File: config.mk
export PLATFORM = asap7
export DESIGN_NAME = voice_allocator
export DESIGN_NICKNAME = d
export VERILOG_FILES = /design/src/rtl/voice_allocator.sv
export SDC_FILE = /design/constraint.sdc
export NUM_CORES = 1
export LEC_CHECK = 0
export ABC_CLOCK_PERIOD_IN_PS = 390
export BUFFER_PORTS_ARGS = -buffer_cell BUFx4_ASAP7_75t_R
export CAP_MARGIN = 15
export CORE_AREA = 1 1 14.1 14.3
export CORNER = BC
export DETAILED_ROUTE_END_ITERATION = 8
export DIE_AREA = 0 0 15.1 15.3
export SLEW_MARGIN = 5
export SYNTH_ARGS = -nofsm -noshare
export SYNTH_HDL_FRONTEND = slang
export SYNTH_SLANG_ARGS = --single-unit
File: constraint.sdc
# times in ps, capacitances in fF
create_clock -name clk -period 390 [get_ports clk]
set_clock_uncertainty 20 [all_clocks]
set_input_delay 19.5 -clock clk [delete_from_list [all_inputs] [get_ports clk]]
set_output_delay 19.5 -clock clk [all_outputs]
set_load 3 [all_outputs]
File: src/rtl/voice_allocator.sv
// Polyphony scheduler: shares NUM_VOICES generator slots among NUM_KEYS keys.
// Define VOICE_STEAL_EN to steal the oldest ACTIVE voice instead of dropping.
module voice_allocator #(
    parameter int NUM_KEYS       = 8,
    parameter int NUM_VOICES     = 4,
    parameter int KEY_W          = 3,
    parameter int AGE_W          = 8,
    parameter int RELEASE_CYCLES = 1024
) (
    input  logic                        clk,
    input  logic                        reset,
    input  logic [NUM_KEYS-1:0]         key_down,
    output logic [NUM_VOICES-1:0]       voice_en,
    output logic [NUM_VOICES*KEY_W-1:0] voice_key,
    output logic [NUM_VOICES-1:0]       voice_releasing,
    output logic [NUM_KEYS-1:0]         key_granted,
    output logic                        steal_pulse,
    output logic                        drop_pulse
);
    localparam int VW = (NUM_VOICES > 1) ? $clog2(NUM_VOICES) : 1;
    localparam int REL_W = (RELEASE_CYCLES > 2) ? $clog2(RELEASE_CYCLES) : 1;
    localparam logic [REL_W-1:0] REL_LOAD = REL_W'(RELEASE_CYCLES - 1);
    localparam logic [AGE_W-1:0] AGE_MAX = '1;

    typedef enum logic [1:0] {FREE, ACTIVE, RELEASE} vstate_e;

    vstate_e            state_q [NUM_VOICES];
    vstate_e            state_d [NUM_VOICES];
    logic [KEY_W-1:0]   vkey_q  [NUM_VOICES];
    logic [KEY_W-1:0]   vkey_d  [NUM_VOICES];
    logic [AGE_W-1:0]   age_q   [NUM_VOICES];
    logic [AGE_W-1:0]   age_d   [NUM_VOICES];
    logic [REL_W-1:0]   cnt_q   [NUM_VOICES];
    logic [REL_W-1:0]   cnt_d   [NUM_VOICES];

    logic [NUM_KEYS-1:0] key_q, pend_on_q, pend_on_d, pend_off_q, pend_off_d;
    logic [NUM_KEYS-1:0] rise, fall, pon, srv_on, srv_off, granted;
    logic                steal_q, steal_d, drop_q, drop_d;
    logic                off_hit, on_hit, hold_hit, own_hit;
    logic                free_hit, rel_hit, do_assign;
    logic [KEY_W-1:0]    off_k, on_k;
    logic [VW-1:0]       hold_v, free_v, rel_v, tgt;
`ifdef VOICE_STEAL_EN
    logic                old_hit;
    logic [VW-1:0]       old_v;
    logic [AGE_W-1:0]    old_age;
`endif

    always_comb begin
        rise     = key_down & ~key_q;
        fall     = ~key_down & key_q;
        granted  = '0;
        off_hit  = 1'b0;
        on_hit   = 1'b0;
        off_k    = '0;
        on_k     = '0;
        for (int k = NUM_KEYS - 1; k >= 0; k--) begin
            if (pend_off_q[k]) begin
                off_hit = 1'b1;
                off_k   = KEY_W'(k);
            end
            if (pend_on_q[k]) begin
                on_hit = 1'b1;
                on_k   = KEY_W'(k);
            end
        end

        hold_hit = 1'b0;
        own_hit  = 1'b0;
        free_hit = 1'b0;
        rel_hit  = 1'b0;
        hold_v   = '0;
        free_v   = '0;
        rel_v    = '0;
        for (int v = NUM_VOICES - 1; v >= 0; v--) begin
            if (state_q[v] == ACTIVE) begin
                granted[vkey_q[v]] = 1'b1;
                if (vkey_q[v] == off_k) begin
                    hold_hit = 1'b1;
                    hold_v   = VW'(v);
                end
                if (vkey_q[v] == on_k) own_hit = 1'b1;
            end
            if (state_q[v] == FREE) begin
                free_hit = 1'b1;
                free_v   = VW'(v);
            end
            if (state_q[v] == RELEASE) begin
                rel_hit = 1'b1;
                rel_v   = VW'(v);
            end
        end

`ifdef VOICE_STEAL_EN
        // Oldest ACTIVE voice; strict compare keeps the lowest index on ties.
        old_hit = 1'b0;
        old_v   = '0;
        old_age = '0;
        for (int v = 0; v < NUM_VOICES; v++) begin
            if (state_q[v] == ACTIVE && (!old_hit || age_q[v] > old_age)) begin
                old_hit = 1'b1;
                old_v   = VW'(v);
                old_age = age_q[v];
            end
        end
`endif

        for (int v = 0; v < NUM_VOICES; v++) begin
            state_d[v] = state_q[v];
            vkey_d[v]  = vkey_q[v];
            age_d[v]   = age_q[v];
            cnt_d[v]   = cnt_q[v];
            if (state_q[v] == ACTIVE && age_q[v] != AGE_MAX)
                age_d[v] = age_q[v] + 1'b1;
            if (state_q[v] == RELEASE) begin
                if (cnt_q[v] == '0) state_d[v] = FREE;
                else                cnt_d[v]   = cnt_q[v] - 1'b1;
            end
        end

        srv_on    = '0;
        srv_off   = '0;
        steal_d   = 1'b0;
        drop_d    = 1'b0;
        do_assign = 1'b0;
        tgt       = '0;
        if (off_hit) begin
            srv_off[off_k] = 1'b1;
            if (hold_hit) begin
                state_d[hold_v] = RELEASE;
                cnt_d[hold_v]   = REL_LOAD;
                age_d[hold_v]   = age_q[hold_v];
            end
        end else if (on_hit) begin
            srv_on[on_k] = 1'b1;
            if (!own_hit) begin
                if (free_hit) begin
                    do_assign = 1'b1;
                    tgt       = free_v;
                end else if (rel_hit) begin
                    do_assign = 1'b1;
                    tgt       = rel_v;
                end else begin
`ifdef VOICE_STEAL_EN
                    do_assign = 1'b1;
                    tgt       = old_v;
                    steal_d   = 1'b1;
`else
                    drop_d    = 1'b1;
`endif
                end
            end
        end
        if (do_assign) begin
            state_d[tgt] = ACTIVE;
            vkey_d[tgt]  = on_k;
            age_d[tgt]   = '0;
        end

        // A release arriving before its note-on was served cancels both.
        pon        = pend_on_q & ~srv_on;
        pend_on_d  = (pon | rise) & ~fall;
        pend_off_d = (pend_off_q & ~srv_off) | (fall & ~pon);
    end

    always_ff @(posedge clk or posedge reset) begin
        if (reset) begin
            key_q      <= '0;
            pend_on_q  <= '0;
            pend_off_q <= '0;
            steal_q    <= 1'b0;
            drop_q     <= 1'b0;
            state_q    <= '{default: FREE};
            vkey_q     <= '{default: '0};
            age_q      <= '{default: '0};
            cnt_q      <= '{default: '0};
        end else begin
            key_q      <= key_down;
            pend_on_q  <= pend_on_d;
            pend_off_q <= pend_off_d;
            steal_q    <= steal_d;
            drop_q     <= drop_d;
            state_q    <= state_d;
            vkey_q     <= vkey_d;
            age_q      <= age_d;
            cnt_q      <= cnt_d;
        end
    end

    always_comb begin
        voice_en        = '0;
        voice_releasing = '0;
        voice_key       = '0;
        for (int v = 0; v < NUM_VOICES; v++) begin
            voice_en[v]                 = state_q[v] != FREE;
            voice_releasing[v]          = state_q[v] == RELEASE;
            voice_key[v*KEY_W +: KEY_W] = vkey_q[v];
        end
    end

    assign key_granted = granted;
    assign steal_pulse = steal_q;
    assign drop_pulse  = drop_q;
endmodule

Yosys cells after proc, flatten, opt, wreduce, memory -nomap -nowiden. Cells that the tools add are included.

Equality and inequality tests: 16. $mul: 0. Multiplexer cells: 136. Bitwise operators: 26. Div/mod/pow operators: 0. Order comparisons: 16. Reduce and logical (&&, ||, !) cells: 20. Shift operators: 0. $add $sub $neg: 4.

Operators with widths (count): two-way mux 10 bit (9); two-way mux 40 bit (2); two-way mux 8 bit (10); two-way mux 2 bit (31); two-way mux 1 bit (56); two-way mux 3 bit (17); AND 8 bit (6); inverter 8 bit (6); zero test 10 bit (4); OR 40 bit (1); OR 8 bit (5); subtractor 10 x 1 -> 10 bit, second input constant (4); == test 3 bit (8); less-than comparator 3 x 4 -> 1 bit, second input constant (6); demux 10 bit (select 2 bit) (1); demux 1 bit (select 3 bit) (6); greater-or-equal comparator 3 x 1 -> 1 bit, second input constant (6); bitwise mux 12 bit (1); AND 4 bit (2); demux 2 bit (select 2 bit) (2); == test 2 x 1 -> 1 bit, second input constant (4); == test 2 bit, second input constant (4); logical AND 1 bit (8); zero test 2 bit (4); 7 further kinds (15).

Memory bits (read-only): 0. Latch bits: 0. Memories kept: 0. Input port bits: 10. Word-level logic and storage cells: 234. RAM bits: 0. Output and inout port bits: 30. Register bits after elaboration: 85.

Depth between registers and ports, before layout. Gate-level depths: netlist of the first run.

Depth after elaboration: 28. Gate-level depth with buffers: 11. Mapped depth without buffers: 7.

Worst setup path after synthesis of the first run. No wires, ideal clock.

Path type: flip-flop to flip-flop. From: register pend_on_q[1]. To: register vkey_q (netlist bit voice_key[6]). Data required time: 354.9 ps. Arrival: 244.2 ps. Cell stages (with the launch flop): 11. Setup slack: 110.7 ps. Library setup time: 15.1 ps. Period minus slack after synthesis: 279.3 ps. Buffers on the path: 3. Cell sequence: DFFASRHQNx1 -> BUFx6f -> AND4x2 -> AO32x1 -> BUFx6f -> XNOR2x2 -> AND3x1 -> AO22x2 -> OR5x1 -> BUFx6f -> AOI21x1.

Longest elaborated chain between the ends: 20. Elaborated cells between the ends (all ways): 29. Classes of those cells: 2 x order compare; 4 x eq/ne; 21 x mux; 1 x bitwise; 1 x reduce/logical.

RTL lines: from (decl) (RTL line 36) `logic [NUM_KEYS-1:0] key_q, pend_on_q, pend_on_d, pend_off_q, pend_off_d;`; from (signal assigned) (RTL line 179) `pend_on_q <= pend_on_d;`; two-way mux 3 bit (2 in a row) (RTL line 62) `if (pend_on_q[k]) begin`; == test 3 bit (RTL line 82) `if (vkey_q[v] == on_k) own_hit = 1'b1;`; two-way mux 1 bit (RTL line 82); two-way mux 1 bit (RTL line 76) `if (state_q[v] == ACTIVE) begin`; two-way mux 1 bit (RTL line 82); two-way mux 1 bit (RTL line 76); two-way mux 1 bit (RTL line 82); two-way mux 1 bit (RTL line 76); [... 3 more ...]; two-way mux 2 bit (RTL line 134) `end else if (on_hit) begin`; two-way mux 2 bit (RTL line 127) `if (off_hit) begin`; inverter 2 -> 3 bit; greater-or-equal comparator 3 bit / less-than comparator 3 x 1 -> 1 bit (equally long branches); logical AND 1 bit; two-way mux 3 bit (implied by the code) (RTL line 156) `vkey_d[tgt] = on_k;`; demux 3 bit (select 2 bit) (RTL line 156); bitwise mux 12 bit (RTL line 156); to (signal assigned) (RTL line 184) `vkey_q <= vkey_d;`; to (decl) (RTL line 29) `logic [KEY_W-1:0] vkey_q [NUM_VOICES];`.

Parallel ways exist; a longest one is shown, timed or not. A chain may end at the register's enable or synchronous reset.

==> impl.org, run 1 <==
** Critical path
- WS Path Type :: reg -> reg
- R2R Path Start :: pend_on_q[0]
- Bufs and invs on worst path :: 0
- The signal on the critical path passes through AND4x2, AO32x1, XNOR2x1, AND4x1, AO221x1, OR5x1, OA21x2.
- Of all nets on the critical path, the largest fanout is 8.
- Worst R2R Setup Slack :: 78 ps
- On the critical path, the stage with the largest delay is an instance of DFFASRHQNx1.
- CP endpoint kind :: flop
- The critical path ends at state_q[3].
- Data required time of the critical path :: around 410 ps
- Timing startpoint of the critical path :: pend_on_q[0]
- Worst stage delay on the critical path :: 64 ps
- For the worst flop-to-flop path, the logic depth is 7.
- The endpoint identified for the worst register-to-register timing path is state_q[3].
- Data arrives at the worst endpoint at 329 ps.
- The kind of cell with the highest combined delay along the critical path is simple AND/OR/NAND/NOR gates.
- Category of the worst setup path launch point :: flop
- CP Depth :: 7

** STA
- In the finished design, the share of the clock period the worst path needs comes to 80.01%.
- Number of max-slew violations in the final report :: 0
- In this run the tightest slew margin relative to its limit is between 50% and 60%.
- The clock period could shrink to between 300 and 400 ps.
- For this run, the top clock speed supported by timing is 3.205 GHz.
- Hold Fails Final Rpt :: 0
- Setup TNS Final :: 0 ps
- Setup violations remaining at the end of the flow were counted as 0.
- Setup repair after global routing left no endpoint under its margin.
- Transition time at the pin with the least slew margin :: about 140 ps

** Clock tree
- CTS tree :: done
- Once the clock tree was built, the setup fixing pass inserted 0 buffers.
- Depth of the CTS H-tree :: 3
- For this design, the CTS-stage hold fixing added 34 buffers.
- # resized after CTS :: 0
- Number of buffers created by CTS :: 9
- After clock tree synthesis, the clock-pin slew on the worst setup and hold paths is 21 ps.
- Skew-Pair Late Insertion Delay :: 49 ps
- Counting every sink on the clock net gives 85.
- In this run the clock root is driven by a BUFx4.
- Max Root-Sink Buffers :: 2

** Synthesis
- Fraction of the yosys area taken by sequential cells :: 42.52%
- Syn Inst Count :: 508
- Top-count cell post-synth :: DFFASRHQNx1
- Summed over its instances, the top area cell type makes up 42.52% of the synthesized netlist area.
- Largest family of logic cells by synthesized area :: simple AND/OR/NAND/NOR gates
- After synthesis, the mean cell area works out to 0.1492 um^2.
- The mapped netlist covers 75.79 um^2.
- Synthesized-area fraction occupied by adder cells :: 1.385%
- Compound-cell area share of the yosys netlist :: 14.22%
- Yosys warning count :: 1
- Among all flip-flop cells after synthesis, the most frequent one is DFFASRHQNx1.
- Counting flops and latches in the post-synthesis netlist gives 85.
- XOR/XNOR Fraction of Synth Area :: 10.62%
- Commonest cells in the synthesized netlist :: DFFASRHQNx1 (85), XNOR2x2 (48), AND3x1 (41), INVx1 (41), OR2x2 (35)
- Post-synth top area cell :: DFFASRHQNx1
- Basic-gate share of the synthesized area counting and, or, nand and nor cells :: approximately 26%
- Count of cell types in the netlist :: 40
- For this run, asynchronously set or reset flops after synthesis account for 100.0%.
- Cell types with the largest area share after synthesis :: DFFASRHQNx1 (43%), XNOR2x2 (10%), AND3x1 (4.7%)

** Route
- Via count :: 5282
- Remaining antenna violation count :: 0
- M2 Wirelength :: around 600 um
- Wire length reported by the detailed router :: 1492 um
- Vias per cell :: 7.015
- Number of remaining DRC errors :: 0
- Drt first-iter violations :: 140
- In the detailed route, the total length drawn on M4 is 114 um.
- Wire segments on M3 add up to 746 um in the final route.
- Dividing the detail-routed wire length by the instance count gives 1.981 um.
- For this run, the detailed router's first-pass iteration total came to 4.

** Layout
- Measured on the finished design, the core utilization comes to 52.19%.
- The multi-input combinational cells in the finished layout cover a total of 39.37 um^2.
- The number of antenna diodes in the final layout is 0.
- Compared with the post-synthesis result, the final layout area differs by 16.62%.
- Summing all flip-flop and latch instances after layout gives 32.22 um^2.
- In the final design database the tool counted 662 nets.
- Counting the fill cells in the layout gives 932.
- Fraction of final layout cells sized beyond drive strength 1 :: between 30% and 40%

** Global routing
- Global routing used 8.115% of the available tracks across all layers.
- Congestion Overflow GR :: 0
- The first global-routing pass estimated 2411 um of wire.
- Number of global-route vias before repair :: 4918
- Entering global routing, the biggest net connects 45 pins.

** Power and ir drop
- Static leakage power :: 47.99 nW
- Largest vdd supply drop :: 2.920 mV
- Pwr per Cell Area :: ~15000 nW/um^2

** Job
- Max-capacitance violation count :: 0

** Worst hold path
- Hold Path Depth :: 5
- The tightest min-delay check is of the in -> reg type.

** Placement
- After legalization and detailed placement, the total HPWL measured 1129 um.
- Placer's final routability congestion estimate :: 0.5584
- Number of port buffers :: 38

** Die
- Die Height :: 15.30 um
- The die covers 231.0 um^2.
- The die is 15.10 um wide.
- Initial cell density of the core :: 44.75%
- Rows :: 48
- During I/O placement, the number of pins put on the boundary was 40.
- The floorplan step defined a core boundary enclosing between 150 and 200 um^2.

** Status
- The run finished with clean final reports.
cell families after synthesis:
logic type,after synthesis
adder cells (fa/ha/maj),8
AND/OR/NAND/NOR,206
flip-flops,85
XOR/XNOR,50
AO/OA/AOI/OAI,90
buffers and inverters,67
other,2
registers in the layout, summed over array words and instances, names as in the netlist:
signal / count
drop_pulse: 1
voice_key: 12
cnt_q: 40
pend_off_q: 8
key_q: 8
pend_on_q: 8
state_q: 8
where the power goes:
part           internal [mW]  switching, mW
clock                 0.0965          0.119
sequential             0.371          0.111
combinational          0.341          0.301
total                  0.809          0.531
through the flow:
stage / total power [mW] / setup WS, ps / instances / instance area [um^2] / hold WS [ps]
finish: 1.341 / 77.95 / 753 / 88.38 / 2.192
global route: 1.387 / 71.44 / 753 / 88.38 / 0.09633
CTS: 1.344 / 78.60 / 752 / 88.31 / 1.104
detailed placement: 1.124 / 81.68 / 702 / 84.04 / 7.299
global placement: 1.119 / 84.32 / 702 / 84.04 / 7.269
floorplan: 1.030 / 110.7 / 592 / 79.46 / -10.47
layout by cell type (no fill, tap or decap), types with 3 or more instances in the layout:
| cell | netlist | routed |
|---|---|---|
| OR4x1 | 4 | 4 |
| AND4x1 | 28 | 28 |
| NOR3x1 | 6 | 6 |
| AO221x1 | 4 | 4 |
| BUFx2 | 15 | 35 |
| AO32x1 | 4 | 4 |
| OAI21x1 | 11 | 11 |
| OA21x2 | 11 | 11 |
| TIEHIx1 | 1 | 85 |
| OR3x1 | 17 | 17 |
| MAJx2 | 8 | 8 |
| DFFASRHQNx1 | 85 | 85 |
| BUFx4 | 0 | 47 |
| OR2x2 | 35 | 35 |
| INVx1 | 41 | 40 |
| AND5x1 | 5 | 5 |
| AO21x1 | 18 | 18 |
| NOR2x1 | 16 | 16 |
| AO33x2 | 12 | 12 |
| XNOR2x2 | 48 | 48 |
| AND3x1 | 41 | 41 |
| AOI21x1 | 19 | 19 |
| BUFx8 | 0 | 3 |
| AND2x2 | 23 | 23 |
| NAND2x1 | 24 | 24 |
worst min path at each step:
| stage | slack (ps) | startpoint | endpoint |
|---|---|---|---|
| finish | 2 | key_down[4] | key_q[4] |
| global placement | 7 | key_down[6] | key_q[6] |
| CTS | 1 | key_down[4] | key_q[4] |
| global route | 0.1 | key_down[4] | key_q[4] |
| detailed placement | 7 | key_down[4] | key_q[4] |
| floorplan | -10 | key_down[0] | key_q[0] |
layout make-up:
class,count,share of cell area (%)
clock buffer,12,1.633
multi-input combinational,354,44.54
tap,96,3.167
sequential,85,36.46
timing repair buffer,74,7.440
inverter,42,2.112
clock inverter,4,0.3959
tie,86,4.256
worst min-delay path, cell delays in order:
cell	delay, ps
BUFx2	10
BUFx2	12
BUFx2	12
BUFx4	17
BUFx2	15
metal layers:
metal	part of all wire, %	global-route usage (%)	up-vias
M5	2.3	2.056	0
M4	7.6	2.292	48
M6	0	0	0
M7	0	0	-
M1	-	-	1978
M2	40	18.52	2986
M3	50	16.67	270
Note: power is estimated with default switching activity, not from simulation.
==> inputs of run 2 (changes only) <==
- ABC_CLOCK_PERIOD_IN_PS: 390 -> 287
- PLACE_DENSITY: default -> 0.66
- clock period: 390 -> 287 ps (I/O delays scaled with it)
==> run 2 against run 1 <==
Fmax rose by 10%. Routed wire length up 4.3%. Power increased by 38%. Critical path type unchanged. Via count rose by 4.8%. Utilization is 2.3 points higher. Largest cell class unchanged.
==> impl.org, run 2 (synthesis results as in run 1) <==
** Layout
- Register containing the most flip-flops in the final layout :: cnt_q (unchanged)
- The post-layout net count came to 708 (was 662).
- The number of diodes is 0 (unchanged).
- Largest register FFs :: 40 (unchanged)
- The multi-input logic area came to 39.60 um^2 (was 39.37 um^2).
- The register area is 32.22 um^2 (unchanged).
- The post-route non-filler standard cell count was 797 (was 753).
- Filler Cell Count :: 869 (was 932)
- Leading cell types in the layout, fill and taps excluded: DFFASRHQNx1 (85), TIEHIx1 (85), XNOR2x2 (48) (unchanged).
- Utilization after layout :: 54.48% (was 52.19%)
- The layout overhead on the synthesized area came to 21.74% (was 16.62%).
- Fraction of final layout cells sized beyond drive strength 1 :: 40.80% (was 36.07%)
- Post-layout instance area :: 92.26 um^2 (was 88.38 um^2)

** Critical path
- The signal arrival time at the worst endpoint came to 297 ps (was 329 ps).
- CP endpoint kind :: flop (unchanged)
- The setup slack on the worst flop-to-flop path is 4 ps (was 78 ps).
- Cell-by-cell listing of the critical path: INVx1, AND3x1, AO221x1, XNOR2x2, OR5x1, NOR3x1, OA21x2 (was AND4x2, AO32x1, XNOR2x1, AND4x1, AO221x1, OR5x1, OA21x2).
- WS Path Type :: reg -> reg (unchanged)
- The largest stage delay on the critical path is 54 ps (was 64 ps).
- The data required time of the worst path is 301 ps (was 406 ps).
- The end of the worst register-to-register path is state_q[3] (unchanged).
- The startpoint class of the critical path is a flop (unchanged).
- The maximum fanout count along the critical path is 12 (was 8).
- The cell type of the slowest stage on the worst timing path is DFFASRHQNx1 (unchanged).
- Number of cells on the worst reg-to-reg path :: 7 (unchanged)
- The launching point of the worst reg2reg path was pend_off_q[3] (was pend_on_q[0]).

** Route
- The number of vias per cell is 6.949 (was 7.015).
- The number of DRC violations after detailed-routing iteration 0 was 165 (was 140).
- The residual antenna-violating net count after detailed routing came to 0 (unchanged).
- The remaining design rule violation count was 0 (unchanged).
- Number of optimization iterations in the first detailed-route pass :: 4 (unchanged)
- The per-cell routed wire length was 1.952 um (was 1.981 um).
- The via count came to 5538 (was 5282).
- The final wirelength was 1556 um (was 1492 um).

** Die
- Area of the core :: 169.4 um^2 (unchanged)
- Rows :: 48 (unchanged)
- Initial cell density of the core :: 44.75% (unchanged)
- The width of the die was 15.10 um (unchanged).
- Die footprint :: 231.0 um^2 (unchanged)
- Die Height :: 15.30 um (unchanged)
- The count of boundary I/O pins is 40 (unchanged).

** Placement
- Placer's final routability congestion estimate :: 0.5730 (was 0.5584)
- The number of I/O port buffers came to 38 (unchanged).
- The placed wire-length estimate is 1186 um (was 1129 um).
- Area post-placement :: 86.43 um^2 (was 84.04 um^2)
- The total placed cells including tap cells came to 730 (was 702).
- Pre-CTS WS :: -8.309 ps (was 81.68 ps)

** STA
- Unrepaired setup endpoints after global routing: true (was false).
- The worst slew slack as a fraction of its limit was 71.83% (was 56.28%).
- Worst hold-check slack :: 1.107 ps (was 2.192 ps)
- Post-route clock period utilization :: 98.48% (was 80.01%)
- The setup-violating endpoint count in the final report was 0 (unchanged).
- The clock period minus worst slack was 282.6 ps (was 312.0 ps).
- The post-layout worst setup margin is 4.376 ps (was 77.95 ps).
- Highest Clock Rate :: 3.538 GHz (was 3.205 GHz)
- The number of max-slew violations in the final report came to 0 (unchanged).
- The slew at the pin closest to its max-slew limit came to 90.13 ps (was 139.9 ps).
- The hold violation count in the final report was 0 (unchanged).

** Global routing
- Number of global-route vias before repair :: 5157 (was 4918)
- Global-route wire length before repair :: 2514 um (was 2411 um)
- GRT Total Usage :: 8.497% (was 8.115%)
- The largest net degree at the start of global routing is 41 (was 45).
- Congestion Overflow GR :: 0 (unchanged)

** Clock tree
- The root buffer cell is BUFx4 (unchanged).
- The TritonCTS clock tree was done (unchanged).
- The number of buffers between clock root and the deepest sink came to 2 (unchanged).
- The number of buffers created by CTS is 9 (unchanged).
- Register clock-pin slew on the reported worst setup and hold paths :: 18 ps (was 21 ps)
- The clock latency reported for the late side of the worst-skew pair is 48 ps (was 49 ps).
- The H-tree level count was 3 (unchanged).
- The clock sink total is 85 (unchanged).

** Power and ir drop
- The leakage power summed over all cells came to 51.98 nW (was 47.99 nW).
- Internal power :: 1.125 mW (was 809.3 uW)
- Pwr per Cell Area :: 20060 nW/um^2 (was 15170 nW/um^2)
- The switching power as a share of total power is 39.22% (was 39.63%).
- Clock group share of total power :: 13.6% (was 16.1%)
- The combinational cell fraction of total power was 52.1% (was 47.9%).
- Largest vdd supply drop :: 4.489 mV (was 2.920 mV)
- Proportion of power drawn by flip-flops and latches :: 34.2% (was 36.0%)
- P_sw :: 726.1 uW (was 531.4 uW)

** Worst hold path
- Type of the tightest min-delay check :: in -> async (was in -> reg)

** Job
- The count of max-cap constraint violations is 0 (unchanged).

** Status
- Result of the run :: completed (unchanged)
==> run 2: final cells by class <==
cell class,count,share of cell area [%]
Inverter,42,2.023
Multi-Input combinational cell,354,42.92
Sequential cell,85,34.92
Timing Repair Buffer,120,11.49
Tap cell,96,3.034
Tie cell,86,4.077
Clock inverter,1,0.1106
Clock buffer,13,1.422
==> run 2: per-stage QoR <==
stage | power [mW] | TNS, ps
floorplan | 1.399 | 0
detailed placement | 1.571 | -43.16
global route | 1.913 | -20.86
CTS | 1.836 | 0
global placement | 1.561 | -23.13
finish | 1.851 | 0
==> run 2: metal layers <==
| layer | part of all wire [%] | vias to the layer above | wire length (um) | track usage [%] |
|---|---|---|---|---|
| M7 | 0 | - | 0 | 0 |
| M6 | 0 | 0 | 0 | 0 |
| M5 | 2.1 | 0 | 32 | 1.659 |
| M4 | 8.9 | 34 | 138 | 2.394 |
| M3 | 51 | 303 | 801 | 18.08 |
| M2 | 38 | 3136 | 584 | 19.06 |
| M1 | - | 2065 | - | - |
==> run 2: worst max path at each step <==
stage                       start            to  slack [ps]
floorplan            pend_on_q[1]  voice_key[6]           8
global placement     pend_on_q[0]  voice_key[6]          -6
detailed placement   pend_on_q[0]  voice_key[6]          -8
CTS                  pend_on_q[7]    state_q[3]           2
global route        pend_off_q[3]     cnt_q[11]          -3
finish              pend_off_q[3]    state_q[3]           4
==> run 2: timing repair <==
action                                  4_1_cts  5_1_grt
setup buffers                                 1        9
endpoints found under the setup margin       12       30
hold buffers                                 43        0
gates resized for setup                       2        3
endpoints found under the hold margin        47        0
pin swaps                                     0        4
==> run 2: critical path: cells and delay by family (launching register included) <==
family / cells / cell delay (ps)
simple gates: 3 / 90
compound gates: 2 / 61
flops: 1 / 54
buf+inv: 1 / 11
xor+xnor: 1 / 30
==> run 2: power groups by stage <==
stage	logic, mW	clock network (mW)	registers [mW]
2_1_floorplan	0.780	0	0.620
3_5_place_dp	0.926	0	0.644
5_1_grt	1.00	0.268	0.642
4_1_cts	0.946	0.256	0.634
6_report	0.965	0.253	0.633
3_3_place_gp	0.920	0	0.641
==> inputs of run 3 (changes only) <==
- ABC_AREA: default -> 0
- BUFFER_PORTS_ARGS: -buffer_cell BUFx4_ASAP7_75t_R -> -buffer_cell BUFx2_ASAP7_75t_R
==> run 3 against run 2 <==
Die area unchanged. Sequential share of layout area up 0.72 points. Fmax up 0.25%. Flip-flop and latch count unchanged. Critical path depth down 1. Non-clock buffer count down 9. Hold slack better by 0.63 ps. First-iteration DRC count down 12%. Register-to-register slack about the same. Cell area down 2.0%. Clock-buffer cell count down 4. Power down 2.1%. Critical endpoint is now cnt_q[13]. Highest routed layer unchanged.
==> impl.org, run 3 (synthesis results as in run 1) <==
** Placement
- The number of I/O port buffers is 38 (unchanged).
- The placed wire-length estimate came to 1144 um (was 1186 um).
- Pre-CTS WS :: 1.951 ps (was -8.309 ps)
- Number of cells in the design after placement :: 727 (was 730)
- The last weighted congestion value of the routability-driven placer was 0.5810 (was 0.5730).
- Area post-placement :: 85.12 um^2 (was 86.43 um^2)

** Route
- Routed wl M4 :: 163 um (was 138 um)
- The remaining design rule violation count was 0 (unchanged).
- The final wirelength came to 1549 um (was 1556 um).
- The M2 routed wirelength after detailed routing was 560 um (was 584 um).
- The via count came to 5518 (was 5538).
- Number of optimization iterations in the first detailed-route pass :: 4 (unchanged)
- Drt wl/cell :: 1.961 um (was 1.952 um)
- The routed length on M3 is 793 um (was 801 um).
- Drt first-iter violations :: 146 (was 165)
- Remaining antenna violation count :: 0 (unchanged)
- The number of vias per cell was 6.985 (was 6.949).

** STA
- Worst hold-check slack :: 1.740 ps (was 1.107 ps)
- The setup-violating endpoint count in the final report is 0 (unchanged).
- Hold Fails Final Rpt :: 0 (unchanged)
- Highest Clock Rate :: 3.547 GHz (was 3.538 GHz)
- The slew at the pin closest to its max-slew limit came to 181.4 ps (was 90.13 ps).
- Post-route clock period utilization :: 98.23% (was 98.48%)
- Max-slew headroom at the worst pin :: 43.33% (was 71.83%)
- Setup TNS Final :: 0 ps (unchanged)
- Number of max-slew violations in the final report :: 0 (unchanged)
- The clock period minus worst slack was 281.9 ps (was 282.6 ps).
- Unrepaired setup endpoints after global routing :: false (was true)
- The post-layout worst setup margin was 5.077 ps (was 4.376 ps).

** Layout
- The multi-input logic area is 39.44 um^2 (was 39.60 um^2).
- Leading cell types in the layout, fill and taps excluded: DFFASRHQNx1 (85), TIEHIx1 (85), BUFx2 (82) (was DFFASRHQNx1 (85), TIEHIx1 (85), XNOR2x2 (48)).
- Utilization after layout :: 53.37% (was 54.48%)
- The layout overhead on the synthesized area is 19.28% (was 21.74%).
- Final non-filler cell total :: 790 (was 797)
- The number of filler instances in the final layout is 865 (was 869).
- The register bank with the most flops was cnt_q (unchanged).
- The register area is 32.22 um^2 (unchanged).
- Diode count :: 0 (unchanged)
- Largest register FFs :: 40 (unchanged)
- Net total in the final layout :: 699 (was 708)
- Post-layout instance area :: 90.40 um^2 (was 92.26 um^2)
- The layout cell share with drive strength beyond 1 was 40.20% (was 40.80%).

** Critical path
- The critical path start-end classification was reg -> reg (unchanged).
- The startpoint class of the critical path is a flop (unchanged).
- Data required time of the critical path :: 304 ps (was 301 ps)
- CP endpoint kind :: flop (unchanged)
- The setup slack on the worst flop-to-flop path was 5 ps (was 4 ps).
- Worst-path fanout max :: 12 (unchanged)
- The signal arrival time at the worst endpoint came to 298 ps (was 297 ps).

** Die
- The count of boundary I/O pins was 40 (unchanged).
- Initial cell density of the core :: 44.75% (unchanged)
- The total core area was 169.4 um^2 (unchanged).
- The overall die height came to 15.30 um (unchanged).
- The width of the die was 15.10 um (unchanged).
- The number of rows created at floorplan came to 48 (unchanged).
- Die footprint :: 231.0 um^2 (unchanged)

** Power and ir drop
- Largest vdd supply drop :: 4.896 mV (was 4.489 mV)
- The combinational cell fraction of total power came to 50.4% (was 52.1%).
- P_sw :: 746.4 uW (was 726.1 uW)
- Static leakage power :: 49.77 nW (was 51.98 nW)
- The switching power as a share of total power is 41.19% (was 39.22%).
- The power share of the clock group came to 14.5% (was 13.6%).
- Proportion of power drawn by flip-flops and latches :: 35.1% (was 34.2%)
- The internal power summed over all cells came to 1.066 mW (was 1.125 mW).
- Pwr per Cell Area :: 20040 nW/um^2 (was 20060 nW/um^2)
- Design Power :: 1.812 mW (was 1.851 mW)

** Clock tree
- CTS tree :: done (unchanged)
- The H-tree level count is 3 (unchanged).
- The clock latency reported for the late side of the worst-skew pair is 50 ps (was 48 ps).
- The clock sink total was 85 (unchanged).
- The root buffer cell was BUFx4 (unchanged).
- Max Root-Sink Buffers :: 2 (unchanged)
- The clock-pin slew on the worst setup and hold paths came to 22 ps (was 18 ps).
- Number of buffers created by CTS :: 9 (unchanged)

** Worst hold path
- The worst min-delay path class is in -> async (unchanged).

** Status
- Result of the run: completed (unchanged).

** Global routing
- Global-route wire length before repair :: 2494 um (was 2514 um)
- The largest net degree at the start of global routing is 86 (was 41).
- The remaining global-route overflow was 0 (unchanged).
- The number of global-route vias before repair was 5216 (was 5157).
- GRT Total Usage :: 8.399% (was 8.497%)

** Job
- The count of max-cap constraint violations was 0 (unchanged).
==> run 3: path summary, 6_finish.rpt <==
check | cells past startpoint | end | start
worst max register to register | 6 | cnt_q[13] | pend_off_q[0]
max in group asynchronous | 7 | pend_off_q[2] | reset
min in group clk | 6 | key_q[3] | key_down[3]
worst min register to register | 1 | pend_off_q[1] | key_q[1]
worst max-delay path | 6 | cnt_q[13] | pend_off_q[0]
worst min-delay path | 7 | cnt_q[13] | reset
==> run 3: repair_timing <==
item                                    4_1_cts  5_1_grt
setup buffers                                 0        3
hold endpoints to repair                    109        1
gates resized for setup                       2        3
hold buffers                                 43        1
endpoints found under the setup margin        4       28
pin swaps                                     0        1
==> run 3: routing by layer <==
layer  share of wire, %  GRT usage (%)  vias up
M1                    -              -     2049
M2                   36          18.02     3059
M3                   51          17.96      362
M6                    0              0        0
M4                   11          3.164       48
M7                    0              0        -
M5                  2.0          1.605        0
==> run 3: critical path, cell delays in order, from the launching register on <==
cell and delay [ps]:
DFFASRHQNx1 58, AND3x1 23, AO221x1 37, XNOR2x2 30, OR5x1 36, NOR3x1 34
OR2x2 25
==> run 3: power groups by stage <==
| stage | registers [mW] | logic (mW) | clock network (mW) |
|---|---|---|---|
| 2_1_floorplan | 0.620 | 0.780 | 0 |
| 3_3_place_gp | 0.644 | 0.882 | 0 |
| 3_5_place_dp | 0.647 | 0.889 | 0 |
| 4_1_cts | 0.636 | 0.907 | 0.267 |
| 5_1_grt | 0.644 | 0.947 | 0.280 |
| 6_report | 0.637 | 0.913 | 0.263 |
==> run 3: area by class of cell <==
type,count,share of cell area (%)
clock buffer,9,1.016
clock inverter,7,0.9032
inverter,42,2.065
multi-input combinational,354,43.63
sequential,85,35.65
tap,96,3.097
tie,86,4.161
timing repair buffer,111,9.484
